`config.mk`:
```
export PLATFORM = asap7
export DESIGN_NAME = nd_1to2
export DESIGN_NICKNAME = d
export VERILOG_FILES = /design/src/rtl/nd_1to2_pkg.sv /design/src/rtl/nd_1to2_out_queue.sv /design/src/rtl/nd_1to2.sv
export SDC_FILE = /design/constraint.sdc
export NUM_CORES = 1
export LEC_CHECK = 0
export ABC_CLOCK_PERIOD_IN_PS = 285
export BUFFER_PORTS_ARGS = -buffer_cell BUFx4_ASAP7_75t_R
export CAP_MARGIN = 20
export CORE_MARGIN = 0.5
export CORE_UTILIZATION = 35
export CORNER = BC
export CTS_CLUSTER_DIAMETER = 30
export CTS_CLUSTER_SIZE = 10
export DETAILED_ROUTE_END_ITERATION = 6
export PLACE_DENSITY = 0.65
export SLEW_MARGIN = 40
export SYNTH_ARGS = -nofsm -noshare
export SYNTH_HDL_FRONTEND = slang
export SYNTH_SLANG_ARGS = --single-unit
```
`constraint.sdc`:
```
# times in ps, capacitances in fF
create_clock -name i_clk -period 285 [get_ports i_clk]
set_input_delay 14.25 -clock i_clk [delete_from_list [all_inputs] [get_ports i_clk]]
set_output_delay 14.25 -clock i_clk [all_outputs]
set_load 1 [all_outputs]
```
`src/rtl/nd_1to2_pkg.sv`:
```
// Shared constants, operator codes, FSM encodings and the range-compare helper
// used by the nd_1to2 router node and its output queues.
package nd_1to2_pkg;

  localparam int NS_OFF   = 0;
  localparam int NS_ON    = 1;
  localparam int NS_FALSE = 0;
  localparam int NS_TRUE  = 1;

  localparam int NS_GT_OP  = 1;
  localparam int NS_GTE_OP = 2;
  localparam int NS_LT_OP  = 3;
  localparam int NS_LTE_OP = 4;
  localparam int NS_EQ_OP  = 5;
  localparam int NS_NEQ_OP = 6;

  localparam int NS_ADDRESS_SIZE = 6;
  localparam int NS_DATA_SIZE    = 4;

  typedef enum logic [1:0] {
    OUT_IDLE = 2'd0,
    OUT_REQ  = 2'd1,
    OUT_DONE = 2'd2
  } out_state_t;

  typedef enum logic {
    IN_IDLE  = 1'b0,
    IN_ACKED = 1'b1
  } in_state_t;

  // Evaluates "v <op> rv" as an unsigned compare.
  function automatic logic ns_cmp_op(input int op, input logic [31:0] rv, input logic [31:0] v);
    case (op)
      NS_GT_OP:  ns_cmp_op = (v >  rv);
      NS_GTE_OP: ns_cmp_op = (v >= rv);
      NS_LT_OP:  ns_cmp_op = (v <  rv);
      NS_LTE_OP: ns_cmp_op = (v <= rv);
      NS_EQ_OP:  ns_cmp_op = (v == rv);
      NS_NEQ_OP: ns_cmp_op = (v != rv);
      default:   ns_cmp_op = 1'b0;
    endcase
  endfunction

  function automatic logic ns_range_cmp_op(input int is_range,
                                           input int op1, input logic [31:0] rv1, input logic [31:0] v1,
                                           input int op2, input logic [31:0] rv2, input logic [31:0] v2);
    logic c1;
    c1 = ns_cmp_op(op1, rv1, v1);
    if (is_range != NS_FALSE) ns_range_cmp_op = c1 && ns_cmp_op(op2, rv2, v2);
    else                      ns_range_cmp_op = c1;
  endfunction

endpackage

```
`src/rtl/nd_1to2_out_queue.sv`:
```
// nd_out_queue: QDEPTH-entry message FIFO feeding one 4-phase output channel.
// Optional delivery counter enabled by NS_ND_1TO2_STATS_EN.
module nd_out_queue
  import nd_1to2_pkg::*;
#(
  parameter int QDEPTH = 2,
  parameter int ASZ    = NS_ADDRESS_SIZE,
  parameter int DSZ    = NS_DATA_SIZE
) (
  input  logic                   i_clk,
  input  logic                   reset,
  input  logic                   push,
  input  logic [2*ASZ+DSZ-1:0]   push_data,
  output logic                   full,
  output logic [ASZ-1:0]         o_src,
  output logic [ASZ-1:0]         o_dst,
  output logic [DSZ-1:0]         o_dat,
  output logic                   o_req,
  input  logic                   o_ack,
  output logic [15:0]            o_cnt
);

  localparam int AW = $clog2(QDEPTH);
  localparam int MW = 2*ASZ + DSZ;

  logic [MW-1:0] mem [QDEPTH];
  logic [AW:0]   wptr, rptr;
  logic          empty, do_push, load, pop;
  out_state_t    state, state_nxt;

  assign empty   = (wptr == rptr);
  assign full    = (wptr[AW] != rptr[AW]) && (wptr[AW-1:0] == rptr[AW-1:0]);
  assign do_push = push && !full;

  always_ff @(posedge i_clk)
    if (do_push) mem[wptr[AW-1:0]] <= push_data;

  always_comb begin
    state_nxt = state;
    load      = 1'b0;
    pop       = 1'b0;
    case (state)
      OUT_IDLE: if (!empty) begin state_nxt = OUT_REQ;  load = 1'b1; end
      OUT_REQ:  if (o_ack)  begin state_nxt = OUT_DONE; pop  = 1'b1; end
      OUT_DONE: if (!o_ack)       state_nxt = OUT_IDLE;
      default:                    state_nxt = OUT_IDLE;
    endcase
  end

  // The head stays in the queue until acked, so it still occupies a slot while presented.
  always_ff @(posedge i_clk or posedge reset) begin
    if (reset) begin
      state <= OUT_IDLE;
      wptr  <= '0;
      rptr  <= '0;
      o_req <= 1'b0;
      o_src <= '0;
      o_dst <= '0;
      o_dat <= '0;
    end else begin
      state <= state_nxt;
      if (do_push) wptr <= wptr + 1'b1;
      if (pop)     rptr <= rptr + 1'b1;
      if (load) begin
        {o_src, o_dst, o_dat} <= mem[rptr[AW-1:0]];
        o_req <= 1'b1;
      end
      if (pop) o_req <= 1'b0;
    end
  end

`ifdef NS_ND_1TO2_STATS_EN
  logic [15:0] cnt;
  always_ff @(posedge i_clk or posedge reset)
    if (reset)    cnt <= '0;
    else if (pop) cnt <= cnt + 16'd1;
  assign o_cnt = cnt;
`else
  assign o_cnt = '0;
`endif

endmodule

```
`src/rtl/nd_1to2.sv`:
```
// nd_1to2: buffered 1-to-2 router; dst range compare picks output 0 (true) or 1.
// Delivery counters on o_cnt_0/o_cnt_1 exist only with NS_ND_1TO2_STATS_EN defined.
module nd_1to2
  import nd_1to2_pkg::*;
#(
  parameter int OPER_1    = NS_GT_OP,
  parameter int REF_VAL_1 = 0,
  parameter int IS_RANGE  = NS_FALSE,
  parameter int OPER_2    = NS_GT_OP,
  parameter int REF_VAL_2 = 0,
  parameter int QDEPTH    = 2,
  parameter int ASZ       = NS_ADDRESS_SIZE,
  parameter int DSZ       = NS_DATA_SIZE
) (
  input  logic           i_clk,
  input  logic           reset,
  input  logic [ASZ-1:0] i0_src,
  input  logic [ASZ-1:0] i0_dst,
  input  logic [DSZ-1:0] i0_dat,
  input  logic           i0_req,
  output logic           i0_ack,
  output logic [ASZ-1:0] o0_src,
  output logic [ASZ-1:0] o0_dst,
  output logic [DSZ-1:0] o0_dat,
  output logic           o0_req,
  input  logic           o0_ack,
  output logic [ASZ-1:0] o1_src,
  output logic [ASZ-1:0] o1_dst,
  output logic [DSZ-1:0] o1_dat,
  output logic           o1_req,
  input  logic           o1_ack,
  output logic [15:0]    o_cnt_0,
  output logic [15:0]    o_cnt_1
);

  in_state_t            state, state_nxt;
  logic                 tgt0, tgt_full, full0, full1, push;
  logic [2*ASZ+DSZ-1:0] msg;

  assign msg      = {i0_src, i0_dst, i0_dat};
  assign tgt0     = ns_range_cmp_op(IS_RANGE, OPER_1, 32'(REF_VAL_1), 32'(i0_dst),
                                    OPER_2, 32'(REF_VAL_2), 32'(i0_dst));
  assign tgt_full = tgt0 ? full0 : full1;

  always_comb begin
    state_nxt = state;
    push      = 1'b0;
    case (state)
      IN_IDLE:  if (i0_req && !tgt_full) begin state_nxt = IN_ACKED; push = 1'b1; end
      IN_ACKED: if (!i0_req)                   state_nxt = IN_IDLE;
      default:                                 state_nxt = IN_IDLE;
    endcase
  end

  always_ff @(posedge i_clk or posedge reset)
    if (reset) state <= IN_IDLE;
    else       state <= state_nxt;

  // The state register doubles as the registered acknowledge.
  assign i0_ack = (state == IN_ACKED);

  nd_out_queue #(.QDEPTH(QDEPTH), .ASZ(ASZ), .DSZ(DSZ)) u_q0 (
    .i_clk(i_clk), .reset(reset), .push(push && tgt0), .push_data(msg), .full(full0),
    .o_src(o0_src), .o_dst(o0_dst), .o_dat(o0_dat), .o_req(o0_req), .o_ack(o0_ack),
    .o_cnt(o_cnt_0)
  );

  nd_out_queue #(.QDEPTH(QDEPTH), .ASZ(ASZ), .DSZ(DSZ)) u_q1 (
    .i_clk(i_clk), .reset(reset), .push(push && !tgt0), .push_data(msg), .full(full1),
    .o_src(o1_src), .o_dst(o1_dst), .o_dat(o1_dat), .o_req(o1_req), .o_ack(o1_ack),
    .o_cnt(o_cnt_1)
  );

endmodule

```
== Yosys cells after proc, flatten, opt, wreduce, memory -nomap -nowiden ==
Memory sizes are Yosys's and may differ from the RTL's. A register that Yosys moved wholly into a read port is not among the register bits.
Index checks and enable logic that the tools add are counted.

* Memories kept: 2
* Input bits: 21
* Memory bits (writable): 64
* Word-level logic and storage cells: 79
* Flip-flop bits (word level): 15

{| class="wikitable"
|+ Memories
! name !! depth !! width !! read ports !! clocked after Yosys merged registers in !! wr ports !! RTL line !! RTL
|-
| u_q0.mem || 2 || 16 || 1 || 1 || 1 || nd_1to2_out_queue.sv:26 || <nowiki>logic [MW-1:0] mem [QDEPTH];</nowiki>
|-
| u_q1.mem || 2 || 16 || 1 || 1 || 1 || nd_1to2_out_queue.sv:26 ||
|}

* Eq/ne operators: 16
* Mux-type cells: 29
* Magnitude comparators: 1
* Reduce and logical (&&, ||, !) cells: 17
* Bitwise logic cells: 1
* Add/subtract/negate cells: 4

{| class="wikitable"
|+ Operator list
! kind !! number
|-
| 1-bit two-way mux || 20
|-
| 2-bit two-way mux || 6
|-
| 2-bit inequality test (second input constant) || 6
|-
| 2-bit case mux with 3 select lines || 2
|-
| 2-bit by 1-bit adder with 2-bit output (second input constant) || 4
|-
| 1-bit logical AND || 7
|-
| 6-bit by 1-bit greater-than comparator with 1-bit output (second input constant) || 1
|-
| 3-bit AND reduction || 2
|-
| 2-bit by 1-bit equality test with 1-bit output (second input constant) || 2
|-
| 2-bit equality test || 2
|-
| 2-bit equality test (second input constant) || 2
|-
| 1-bit zero test || 4
|-
| 2-bit zero test || 2
|-
| 2-bit nonzero test || 2
|-
| 1-bit equality test || 2
|-
| 1-bit inequality test || 2
|-
| 1-bit case mux with 2 select lines || 1
|-
| 1-bit NOT || 1
|}

== Longest topological paths before layout ==
Gate-level depths: netlist of the first run.

* Depth after elaboration: 11
* Mapped depth: 7

== Hierarchy ==
A second synthesis of the first run with hierarchy kept.

* Cells, all modules: 505
* Area, all modules: 74.795 µm²

{| class="wikitable"
|+ Modules (own cells, without submodules)
! module !! seq. area each (µm²) !! instances !! cells an instance !! area an instance (µm²)
|-
| nd_out_queue || 18.050 || 2 || 244 || 36.508
|-
| nd_1to2 || 0.379 || 1 || 17 || 1.779
|}

== Worst setup path before layout of the first run ==
OpenSTA, ideal clock, no wires.

* Kind: register to register
* Start: reg u_q0.rptr[0]
* End: reg u_q0.o_dat[0], read port of u_q0.mem
* Buffers on the path: 3
* Cell stages (with the launch flop): 8
* Path slack: 102.0 ps
* Arrival: 168.2 ps
* Setup time: 14.8 ps
* Cell sequence: DFFASRHQNx1 BUFx3 XNOR2x2 AO21x1 BUFx3 BUFx3 AOI211x1 AO21x1

* Longest elaborated chain between the ends: 3

{| class="wikitable"
|+ Ends and longest elaborated chain
! what !! RTL line !! RTL
|-
| start, declared || nd_1to2_out_queue.sv:27 || <nowiki>logic [AW:0] wptr, rptr;</nowiki>
|-
| start signal, assigned || nd_1to2_out_queue.sv:63 || <nowiki>if (pop) rptr <= rptr + 1'b1;</nowiki>
|-
| 2-bit equality test || nd_1to2_out_queue.sv:31 || <nowiki>assign empty = (wptr == rptr);</nowiki>
|-
| 1-bit two-way mux || nd_1to2_out_queue.sv:43 || <nowiki>OUT_IDLE: if (!empty) begin state_nxt = OUT_REQ; load = 1'b1; end</nowiki>
|-
| 1-bit two-way mux || nd_1to2_out_queue.sv:42 || <nowiki>case (state)</nowiki>
|-
| end, declared || nd_1to2_out_queue.sv:17 || <nowiki>output logic [DSZ-1:0] o_dat,</nowiki>
|}

Parallel ways exist; a longest one is shown, timed or not.
A chain may end at the register's enable or synchronous reset.

== Worst setup path after layout of the first run ==
* Start: reg u_q1.rptr[1]
* End: reg u_q1.wptr[1]

* Longest elaborated chain between the ends: 9
* Elaborated cells on any way between the ends: 10
* Those cells by class: eq/ne: 1; mux: 3; reduce/logical: 6

{| class="wikitable"
|+ Ends and longest elaborated chain
! what !! RTL line !! RTL
|-
| start, declared || nd_1to2_out_queue.sv:27 ||
|-
| start signal, assigned || nd_1to2_out_queue.sv:63 ||
|-
| 1-bit inequality test (*) || nd_1to2_out_queue.sv:32 || <nowiki>assign full = (wptr[AW] != rptr[AW]) && (wptr[AW-1:0] == rptr[AW-1:0]);</nowiki>
|-
| 1-bit logical AND (*) || nd_1to2_out_queue.sv:32 ||
|-
| 1-bit two-way mux || nd_1to2.sv:43 || <nowiki>assign tgt_full = tgt0 ? full0 : full1;</nowiki>
|-
| 1-bit zero test || nd_1to2.sv:49 || <nowiki>IN_IDLE: if (i0_req && !tgt_full) begin state_nxt = IN_ACKED; push = 1'b1; end</nowiki>
|-
| 1-bit logical AND || nd_1to2.sv:49 ||
|-
| 1-bit two-way mux || nd_1to2.sv:49 ||
|-
| 1-bit two-way mux || nd_1to2.sv:48 || <nowiki>case (state)</nowiki>
|-
| 1-bit logical AND || nd_1to2.sv:69 || <nowiki>.i_clk(i_clk), .reset(reset), .push(push && !tgt0), .push_data(msg), .full(full1),</nowiki>
|-
| 1-bit logical AND (*) || nd_1to2_out_queue.sv:33 || <nowiki>assign do_push = push && !full;</nowiki>
|-
| end signal, assigned || nd_1to2_out_queue.sv:62 || <nowiki>if (do_push) wptr <= wptr + 1'b1;</nowiki>
|-
| end, declared || nd_1to2_out_queue.sv:27 ||
|}

Every way passes the cells marked *; elsewhere a longest branch is shown, timed or not.

==> qor.csv, run 1 <==
stage;metric;value;unit
clock_tree;htree_levels;3;
critical_path;cp-end-kind;flop;
die;rows;53;
timing;setup_viol;0;
pwr;p_int;1.87;mW
routing;wire_per_inst;1.79;µm
synth;ys_async_sr_fraction;42.3;%
critical_path;max_stage_delay;64;ps
layout;drive_above_1_share;33.1;%
layout;syn2layout_area_growth;17.1;%
synth;seq_area_frac_synth;49.6;%
placement;gp_congestion;0.534;
clock_tree;cts.sinks;111;
critical_path;worstPathArrival;265;ps
layout;nets;650;
timing;finalCritPeriodShare;79.1;%
grt;grt_pass1_wl;2180;µm
synth;yosysUniqueCellTypes;30;
critical_path;critPathKind;reg2reg;
pwr;peakVddDrop;7.25;mV
synth;synth_cells;499;
clock_tree;clock_latency;51;ps
pwr;swShare;36.2;%
timing;whs;3.79;ps
critical_path;cp_data_required_time;325;ps
clock_tree;clockBufferDepth;2;
grt;gr-total-overflow;0;
timing;hold_viol_final;0;
synth;yosys-top-cells-area;DFFHQNx1 25%, DFFASRHQNx1 24%, AOI211x1 7.8%, AO21x1 6.8%, AOI21x1 5.1%;
pwr;seq_power_share;39.0;%
synth;synth_top_area_cell;DFFHQNx1;
routing;routed_wirelength;1320;µm
timing;fin_crit;225;ps
pwr;power_leakage;42.4;nW
timing;fmax;4430;MHz
synth;synth_warnings;1;
synth;synth-seq-cells;111;
routing;wirelength_m2;516;µm
routing;drt_first_iter_violations;69;
timing;worst_slew_pin_slew;113;ps
clock_tree;path_clk_slew;23;ps
routing;wl_m4;103;µm
critical_path;cpMaxStageDelayCell;AND3x1;
routing;detail_route.first_pass.iterations;3;
timing;final.setup.tns;0;ps
die;start_util;35.7;%
flow_run;drv_cap;0;
synth;ys.flop_type;DFFHQNx1;
grt;grt_pass1_vias;4520;
die;coreArea;206;µm²
pwr;p_comb_share;49.1;%
critical_path;start_kind;flop;
die;dieHeight;15.5;µm
routing;route.m3.wl;658;µm
die;dieWidth;15.5;µm
routing;num_vias;4606;
clock_tree;cts_tree;done;
synth;yosysMostFrequentCell;DFFHQNx1;
routing;via_per_inst;6.22;
timing;max_slew_margin;64.8;%
clock_tree;cts-root-buf;BUFx4;
placement;dp_hpwl;906;µm
clock_tree;cts_resized;0;
die;io_pins;88;
critical_path;critPathMaxFanout;18;
layout;diodes;0;
grt;track_usage;7.01;%
placement;io_buffers;55;
timing;fin_skew;3.87;ps
grt;grt_max_degree;48;
synth;netlist_area;73.6;µm²
clock_tree;cts_made_buffers;9;
pwr;netSwitchingPower;1.06;mW
status;outcome;complete, no violations;
synth;syn_avg_cell_area;0.147;µm²
timing;maxSlewViolCount;0;
worst_hold_path;hold_path_class;in2reg;
synth;yosysTopAreaCellShare;25.4;%
routing;remaining_drc_errors;0;
pwr;power_density;34000;nW/µm²
die;die-area;240;µm²
pwr;clockPowerShare;11.9;%
critical_path;cp_cell_sequence;XOR2x2 -> AOI211x1 -> BUFx3 -> AND3x1 -> XNOR2x2;
timing;rsz0062_at_grt;no;
synth;netlist_top_cells_count;64 x DFFHQNx1, 62 x INVx1, 57 x AO21x1;
clock_tree;cts_setup_buffers;0;
routing;drtAntennaViolNets;0;
registers in the layout, indices dropped and copies added (netlist names), 2 cells and up:
name	cells
u_q0.mem	32
u_q1.mem	32
u_q0.o_dst	6
u_q0.o_src	6
u_q1.o_dst	6
u_q1.o_src	6
u_q0.o_dat	4
u_q1.o_dat	4
u_q0.rptr	2
u_q0.state	2
u_q0.wptr	2
u_q1.rptr	2
u_q1.state	2
u_q1.wptr	2
final cells by class:
cell class	instances	area (µm²)
Fill cell	1008	120
Sequential cell	111	36.5
Multi-Input combinational cell	259	28.9
Timing Repair Buffer	107	9.62
Tie cell	79	3.46
Tap cell	106	3.09
Inverter	62	2.71
Clock buffer	11	1.46
Clock inverter	5	0.467
through the flow:
step	power (mW)	utilization, %	setup WS [ps]	instance area [µm²]	cells
after global placement	2.57	39.4	61.7	81.2	683
after global routing	3.04	41.8	52.3	86.2	740
after detailed placement	2.59	39.4	60.1	81.2	683
final	2.93	41.8	59.5	86.2	740
after floorplan	2.37	-	102	76.9	576
after CTS	2.95	41.8	58.0	86.2	740
path summary, 6_finish.rpt:
kind / start / to / slack [ps] / cells past startpoint
worst max-delay path: u_q1.rptr[1]$_DFFE_PP0P_ / u_q1.wptr[1]$_DFFE_PP0P_ / 60 / 5
worst min-delay path: i0_dat[1] / u_q1.mem[0][1]$_DFFE_PP_ / 4 / 4
worst max register to register: u_q1.rptr[1]$_DFFE_PP0P_ / u_q1.wptr[1]$_DFFE_PP0P_ / 60 / 5
worst min register to register: u_q1.mem[1][6]$_DFFE_PP_ / u_q1.mem[1][6]$_DFFE_PP_ / 37 / 1
max in group asynchronous: reset / u_q1.o_src[2]$_DFFE_PP0P_ / 247 / 4
min in group asynchronous: reset / u_q1.o_dst[3]$_DFFE_PP0P_ / 8 / 4
layer usage:
metal / global-route usage, % / share of wire (%)
M2: 15.6 / 39
M3: 14.1 / 50
M4: 2.91 / 7.8
M5: 1.72 / 3.2
M6: 0 / 0
M7: 0 / 0
kinds of logic after synthesis:
logic type,count (synthesis),share of synthesized area (%)
AND/OR/NAND/NOR,85,10.7
XOR/XNOR,15,3.29
flip-flops,111,49.6
AO/OA/AOI/OAI,159,25.3
other,2,0.119
buffers and inverters,127,11.0
worst max-delay path, delay by kind of cell, from the launching register on:
kind / cells / cell delay, ps
and+or+nand+nor: 1 / 64
xor gates and xnor gates: 2 / 63
DFF: 1 / 54
buffers and inverters: 1 / 22
AOI/OAI and AO/OA: 1 / 11
cell usage in the layout, fill, tap and decap left out, drive strengths merged, types with 6 or more instances in the layout:
cell type  instances
XNOR2             11
AO21              77
TIELO             32
TIEHI             47
DFFHQN            64
BUF              118
AND4              10
NOR2              13
AOI211            33
OA21              11
DFFASRHQN         47
OR4               11
INV               67
AND2              39
AOI21             32
NAND2              6
power groups by stage:
stage / Sequential, mW / Combinational [mW] / Clock (mW)
2_1_floorplan: 1.15 / 1.22 / 0
3_3_place_gp: 1.16 / 1.41 / 0
3_5_place_dp: 1.17 / 1.42 / 0
4_1_cts: 1.14 / 1.45 / 0.355
5_1_grt: 1.16 / 1.51 / 0.370
6_report: 1.14 / 1.44 / 0.348
repair_timing:
item,in CTS,in global routing
setup endpoints to repair,0,0
hold buffers,41,0
endpoints found under the hold margin,56,0
(Power assumes the default switching activity.)
==> inputs of run 2 (changes only) <==
Settings changed: ABC_CLOCK_PERIOD_IN_PS 285 to 190, PLACE_DENSITY 0.65 to 0.67.
Clock period 285 ps to 190 ps, I/O delays scaled along.
==> run 2 against run 1 <==
- die area stayed put
- fmax grew 24%
- clock power increased by 53%
- global-route usage is 0.38 points higher
- worst setup slack got worse by 52 ps
- largest cell class unchanged
- non-clock buffer count rose by 22
- sequential power increased by 50%
- wire length increased by 6.6%
- sequential share of layout area shrank 1.1 points
- via count is 3.8% higher
- power up 54%
==> qor.csv, run 2 (same netlist as run 1, synthesis figures left out) <==
stage;metric;value;unit;change
routing;wire_per_inst;1.85;µm;+3.5%
layout;diodes;0;;unchanged
critical_path;reg2regPathDepth;6;;+1
status;outcome;complete, no violations;;
clock_tree;cts_tree;done;;
pwr;power_leakage;44.3;nW;+4.5%
critical_path;critPathMaxFanout;24;;+6
pwr;p_comb_share;50.1;%;+1.0 points
clock_tree;cts-root-buf;BUFx4;;
critical_path;cp_data_required_time;229;ps;-96 ps
critical_path;r2r_end;u_q1.o_dat[1]$_DFFE_PP0P_;;
critical_path;critPathTopFamily;compound AO/OA/AOI/OAI gates;;
critical_path;max_stage_delay;48;ps;-16 ps
critical_path;critPathKind;reg2reg;;
pwr;peakVddDrop;12.4;mV;+71%
routing;detail_route.first_pass.iterations;3;;unchanged
pwr;netSwitchingPower;1.62;mW;+53%
worst_hold_path;hold_depth;4;;unchanged
clock_tree;cts.sinks;111;;unchanged
die;io_pins;88;;unchanged
worst_hold_path;hold_path_class;in2reg;;
timing;setup_viol;0;;unchanged
die;dieWidth;15.5;µm;unchanged
timing;whs;1.73;ps;-2.06 ps
layout;nets;672;;+3.4%
grt;grt_max_degree;38;;-21%
clock_tree;cts_setup_buffers;0;;unchanged
critical_path;worstPathArrival;221;ps;-45 ps
routing;drt_first_iter_violations;114;;+65%
routing;wl_m4;127;µm;+23%
placement;gp_congestion;0.545;;+2.0%
pwr;clockPowerShare;11.8;%;about the same
routing;drtAntennaViolNets;0;;unchanged
timing;worst_slew_pin_slew;68.6;ps;-44.1 ps
routing;route.m3.wl;710;µm;+7.9%
worst_hold_path;holdPathEnd;u_q0.mem[1][9]$_DFFE_PP_;;
pwr;seq_power_share;38.1;%;-0.9 points
die;dieHeight;15.5;µm;unchanged
clock_tree;path_clk_slew;24;ps;about the same
timing;finalCritPeriodShare;96.0;%;+17 points
routing;remaining_drc_errors;0;;unchanged
flow_run;drv_cap;0;;unchanged
placement;dp_hpwl;987;µm;+9.0%
placement;io_buffers;55;;unchanged
die;die-area;240;µm²;unchanged
timing;fin_crit;182;ps;-43.1 ps
die;start_util;35.7;%;unchanged
worst_hold_path;holdCritStartpoint;i0_dst[5];;
grt;gr-total-overflow;0;;unchanged
layout;mostFrequentLayoutCells;64 x BUFx4, 64 x DFFHQNx1, 61 x INVx1;;
critical_path;cp-end-kind;flop;;
grt;track_usage;7.40;%;+0.38 points
clock_tree;htree_levels;3;;unchanged
routing;via_per_inst;6.27;;+0.76%
die;rows;53;;unchanged
critical_path;r2r_slack;8;ps;-52 ps
pwr;p_int;2.88;mW;+54%
critical_path;path_buf_inv;2;;+1
pwr;swShare;36.0;%;-0.21 points
grt;grt_pass1_vias;4699;;+4.0%
pwr;power_density;50900;nW/µm²;+50%
routing;wirelength_m2;533;µm;+3.3%
clock_tree;clock_latency;51;ps;about the same
layout;syn2layout_area_growth;20.3;%;
timing;maxSlewViolCount;0;;unchanged
clock_tree;cts_made_buffers;9;;unchanged
timing;final.setup.tns;0;ps;unchanged
critical_path;cpMaxStageDelayCell;DFFASRHQNx1;;
grt;grt_pass1_wl;2290;µm;+5.1%
layout;drive_above_1_share;35.5;%;+2.4 points
routing;routed_wirelength;1410;µm;+6.6%
timing;rsz0062_at_grt;no;;
critical_path;crit_path_frequent_cell;AO21x1;;
critical_path;start_kind;flop;;
critical_path;r2r_start;u_q1.rptr[1]$_DFFE_PP0P_;;
critical_path;cp_cell_sequence;BUFx3 -> XNOR2x2 -> AO21x1 -> BUFx6f -> AOI211x1 -> AO21x1;;
timing;fin_skew;3.72;ps;-0.156 ps
timing;fmax;5480;MHz;+24%
routing;num_vias;4779;;+3.8%
timing;hold_viol_final;0;;unchanged
die;coreArea;206;µm²;unchanged
timing;max_slew_margin;78.6;%;+14 points
clock_tree;clockBufferDepth;2;;unchanged
## run 2: repair_timing
item,CTS,global route
setup endpoints to repair,2,0
resized for setup,1,0
hold buffers,46,2
endpoints found under the hold margin,71,3
## run 2: metal layers
| layer | part of all wire [%] | global-route usage (%) |
|---|---|---|
| M2 | 38 | 16.3 |
| M3 | 50 | 15.6 |
| M4 | 9.0 | 2.19 |
| M5 | 2.6 | 1.80 |
| M6 | 0 | 0 |
| M7 | 0 | 0 |
## run 2: layout make-up
type | instances | area (µm²)
fill | 990 | 118
sequential | 111 | 36.5
tie | 79 | 3.46
clock buffer | 12 | 1.56
timing repair buffer | 129 | 11.7
clock inverter | 4 | 0.612
inverter | 62 | 2.73
multi-input combinational | 259 | 28.9
tap | 106 | 3.09
## run 2: tightest hold or removal path, stage by stage
cell and delay [ps]:
BUFx2 10, BUFx4 18, BUFx2 14, AO21x1 15
## run 2: through the flow
step / total power [mW] / area [µm²] / utilization [%] / setup WS, ps / instances
final: 4.50 / 88.5 / 42.9 / 7.61 / 762
after floorplan: 3.56 / 76.9 / - / 7.01 / 576
after CTS: 4.52 / 88.3 / 42.8 / 12.8 / 760
after detailed placement: 3.97 / 82.8 / 40.1 / 3.02 / 698
after global placement: 3.94 / 82.8 / 40.1 / 5.56 / 698
after global routing: 4.66 / 88.5 / 42.9 / 1.98 / 762
## run 2: how the worst max path moves through the flow
stage                                  start                        end  slack [ps]  cells after the start
floorplan           u_q0.rptr[0]$_DFFE_PP0P_  u_q0.o_dat[0]$_DFFE_PP0P_           7                      7
global placement    u_q0.rptr[0]$_DFFE_PP0P_  u_q0.o_dst[1]$_DFFE_PP0P_           6                      5
detailed placement  u_q0.rptr[0]$_DFFE_PP0P_  u_q0.o_dat[3]$_DFFE_PP0P_           3                      5
CTS                 u_q1.rptr[1]$_DFFE_PP0P_  u_q1.o_dat[1]$_DFFE_PP0P_          13                      6
global route        u_q1.rptr[1]$_DFFE_PP0P_  u_q1.o_dat[1]$_DFFE_PP0P_           2                      6
finish              u_q1.rptr[1]$_DFFE_PP0P_  u_q1.o_dat[1]$_DFFE_PP0P_           8                      6
## run 2: power groups by stage
| stage | clock network [mW] | registers [mW] | logic [mW] |
|---|---|---|---|
| 5_1_grt | 0.561 | 1.74 | 2.36 |
| 2_1_floorplan | 0 | 1.73 | 1.83 |
| 3_5_place_dp | 0 | 1.75 | 2.22 |
| 6_report | 0.533 | 1.71 | 2.25 |
| 4_1_cts | 0.538 | 1.72 | 2.27 |
| 3_3_place_gp | 0 | 1.75 | 2.19 |
==> inputs of run 3 (changes only) <==
Settings changed: ABC_AREA from default to 1, SKIP_LAST_GASP from default to 1.
==> run 3 against run 2 <==
- fmax down 0.52%
- core utilization down 2.0 points
- synthesized cell count up 25%
- combinational power up 4%
- critical path type unchanged
- highest routed layer unchanged
==> qor.csv, run 3 <==
stage;metric;value;unit;change
status;outcome;complete, no violations;;
synth;seq_area_frac_synth;42.6;%;-7.0 points
die;dieWidth;16.6;µm;+7.4%
routing;remaining_drc_errors;0;;unchanged
synth;synth-seq-cells;111;;unchanged
timing;hold_viol_final;0;;unchanged
grt;grt_pass1_wl;2150;µm;-6.3%
synth;yosysMostFrequentCell;INVx1;;
die;start_util;35.8;%;+0.11 points
pwr;swShare;39.7;%;+3.7 points
grt;grt_pass1_vias;4532;;-3.6%
clock_tree;cts-root-buf;BUFx4;;
layout;diodes;0;;unchanged
critical_path;cpMaxStageDelayCell;DFFASRHQNx1;;
critical_path;r2r_slack;7;ps;about the same
pwr;netSwitchingPower;1.82;mW;+13%
critical_path;critPathMaxFanout;32;;+33%
synth;netlist_area;85.6;µm²;+16%
critical_path;critPathTopFamily;flip-flops;;
critical_path;cp_data_required_time;231;ps;+2 ps
critical_path;reg2regPathDepth;6;;unchanged
layout;syn2layout_area_growth;14.4;%;
synth;synth_comb_area_leader;simple AND/OR/NAND/NOR gates;;
clock_tree;cts.sinks;111;;unchanged
routing;num_vias;4910;;+2.7%
layout;fillers;1228;;+24%
critical_path;worstPathArrival;224;ps;+3 ps
placement;io_buffers;55;;unchanged
clock_tree;clockBufferDepth;2;;unchanged
synth;syn_avg_cell_area;0.137;µm²;-7.0%
synth;yosysTopAreaCellShare;21.8;%;-3.6 points
grt;gr-total-overflow;0;;unchanged
pwr;clockPowerShare;10.8;%;-1.0 points
pwr;seq_power_share;38.4;%;+0.3 points
timing;fmax;5450;MHz;-0.52%
critical_path;r2r_end;u_q0.mem[0][10]$_DFFE_PP_;;
synth;ys_async_sr_fraction;42.3;%;unchanged
critical_path;max_stage_delay;51;ps;+4 ps
pwr;p_comb_share;50.8;%;+0.7 points
grt;grt_max_degree;48;;+26%
timing;worst_slew_pin_slew;112;ps;+42.9 ps
synth;synthAdderAreaFrac;0;%;unchanged
clock_tree;cts_tree;done;;
layout;mostFrequentLayoutCell;INVx1;;
timing;setup_viol;0;;unchanged
synth;synthSimpleGateAreaFrac;25.9;%;+15 points
pwr;p_int;2.77;mW;-3.9%
placement;place_ws;10.8;ps;+7.79 ps
synth;synth_warnings;1;;unchanged
layout;fin_util;40.9;%;-2.0 points
critical_path;r2r_start;u_q0.rptr[0]$_DFFE_PP0P_;;
timing;fin_crit;183;ps;+0.954 ps
placement;dpl_cell_area;93.3;µm²;+13%
routing;wire_per_inst;1.47;µm;-20%
synth;synth_top_area_cell;DFFHQNx1;;
placement;dp_cells;816;;+17%
synth;synth_compound_area_share;15.4;%;-9.8 points
layout;drive_above_1_share;21.6;%;-14 points
critical_path;path_buf_inv;1;;-1
die;dieHeight;16.6;µm;+7.4%
clock_tree;clock_latency;50;ps;about the same
synth;synth_cells;624;;+25%
routing;drt_first_iter_violations;103;;-9.6%
critical_path;critical_path_cell_count;6;;unchanged
timing;final.setup.tns;0;ps;unchanged
die;coreArea;239;µm²;+16%
layout;mostFrequentLayoutCells;84 x INVx1, 71 x NAND2x1, 66 x AO21x1;;
synth;synth_xor_xnor_area_share;2.88;%;-0.41 points
pwr;peakVddDrop;14.4;mV;+16%
critical_path;start_kind;flop;;
routing;detail_route.first_pass.iterations;3;;unchanged
timing;setup_ws;6.66;ps;-0.954 ps
routing;via_per_inst;5.65;;-9.9%
critical_path;cp-end-kind;flop;;
synth;ys.flop_type;DFFHQNx1;;
timing;maxSlewViolCount;0;;unchanged
pwr;power_leakage;51.7;nW;+17%
critical_path;cp-endpoint;u_q0.mem[0][10]$_DFFE_PP_;;
timing;whs;5.02;ps;+3.29 ps
critical_path;cp_cell_sequence;XOR2x1 -> OAI21x1 -> NOR2x2 -> BUFx6f -> AO21x1 -> NAND2x1;;
layout;design_area;97.9;µm²;+11%
flow_run;drv_cap;0;;unchanged
die;rows;57;;+7.5%
routing;routed_wirelength;1280;µm;-9.0%
critical_path;worstSetupStartpoint;u_q0.rptr[0]$_DFFE_PP0P_;;
pwr;p_total;4.59;mW;+2.1%
clock_tree;htree_levels;3;;unchanged
worst_hold_path;hold_path_class;in2reg;;
die;io_pins;88;;unchanged
timing;finalCritPeriodShare;96.5;%;+0.50 points
placement;gp_congestion;0.529;;-2.8%
placement;dp_hpwl;943;µm;-4.4%
die;die-area;277;µm²;+15%
routing;drtAntennaViolNets;0;;unchanged
synth;netlist_top_cells_count;84 x INVx1, 71 x NAND2x1, 66 x AO21x1;;
clock_tree;path_clk_slew;22;ps;-2 ps
timing;rsz0062_at_grt;no;;
grt;track_usage;5.95;%;-1.5 points
synth;yosys-top-cells-area;DFFHQNx1 22%, DFFASRHQNx1 21%, NAND2x1 7.3%, AO21x1 6.7%, NOR2x1 6.4%;;
timing;fin_skew;3.52;ps;-0.194 ps
pwr;power_density;46900;nW/µm²;-7.8%
timing;max_slew_margin;65.2;%;-13 points
clock_tree;cts_made_buffers;9;;unchanged
layout;nets;772;;+15%
critical_path;critPathKind;reg2reg;;
layout;fin_cells;869;;+14%
synth;yosysUniqueCellTypes;28;;-6.7%
run 3: cell types whose count changed in the layout (fill, tap and decap cells not counted), sizes merged, moves of 20 or more:
cell / delta
AND2: -32
OAI21: +30
AOI211: -33
NOR3: +21
NOR2: +55
NAND3: +34
NAND2: +66
INV: +20
run 3: cell type report:
| cell class | instances | area [µm²] | area share, % |
|---|---|---|---|
| clock buffers | 14 | 1.69 | 1.73 |
| clock inverters | 1 | 0.0583 | 0.0596 |
| inverters | 84 | 3.67 | 3.75 |
| multi-input cells | 347 | 37.8 | 38.7 |
| flip-flops and latches | 111 | 36.5 | 37.3 |
| well taps | 114 | 3.32 | 3.40 |
| tie cells | 79 | 3.46 | 3.53 |
| repair buffers | 119 | 11.4 | 11.6 |
run 3: what timing repair did:
item | in CTS | in global routing
resized for setup | 0 | 1
setup endpoints to repair | 0 | 6
hold buffers | 38 | 0
setup buffers | 0 | 0
endpoints found under the hold margin | 86 | 0
run 3: metal layers:
layer	GRT usage, %	wire length, µm
M6	0	0
M3	10.7	581
M5	2.13	47
M2	14.5	561
M7	0	0
M4	2.08	90
run 3: worst reg2reg max path: stages (launching register included):
cell and delay (ps):
DFFASRHQNx1 51, XOR2x1 25, OAI21x1 16, NOR2x2 13
BUFx6f 25, AO21x1 37, NAND2x1 8
run 3: power groups by stage:
stage / clock network (mW) / logic [mW] / registers [mW]
global placement: 0 / 2.30 / 1.80
CTS: 0.507 / 2.35 / 1.77
finish: 0.495 / 2.34 / 1.76
floorplan: 0 / 2.03 / 1.77
global route: 0.530 / 2.45 / 1.79
detailed placement: 0 / 2.32 / 1.81
run 3: how the worst min path moves through the flow:
stage	start	to	depth (start not counted)
3_5_place_dp	i0_req	i0_ack$_DFF_PP0_	2
5_1_grt	o0_ack	u_q0.state[1]$_DFFE_PP0P_	4
3_3_place_gp	i0_req	i0_ack$_DFF_PP0_	2
2_1_floorplan	i0_req	i0_ack$_DFF_PP0_	1
6_report	o1_ack	u_q1.state[0]$_DFFE_PP0P_	4
4_1_cts	o1_ack	u_q1.state[0]$_DFFE_PP0P_	4
run 3: cells by family after synthesis:
group                  Yosys count
AND/OR/NAND/NOR                202
buffers and inverters          164
AO/OA/AOI/OAI                  130
flip-flops                     111
XOR/XNOR                        15
other                            2
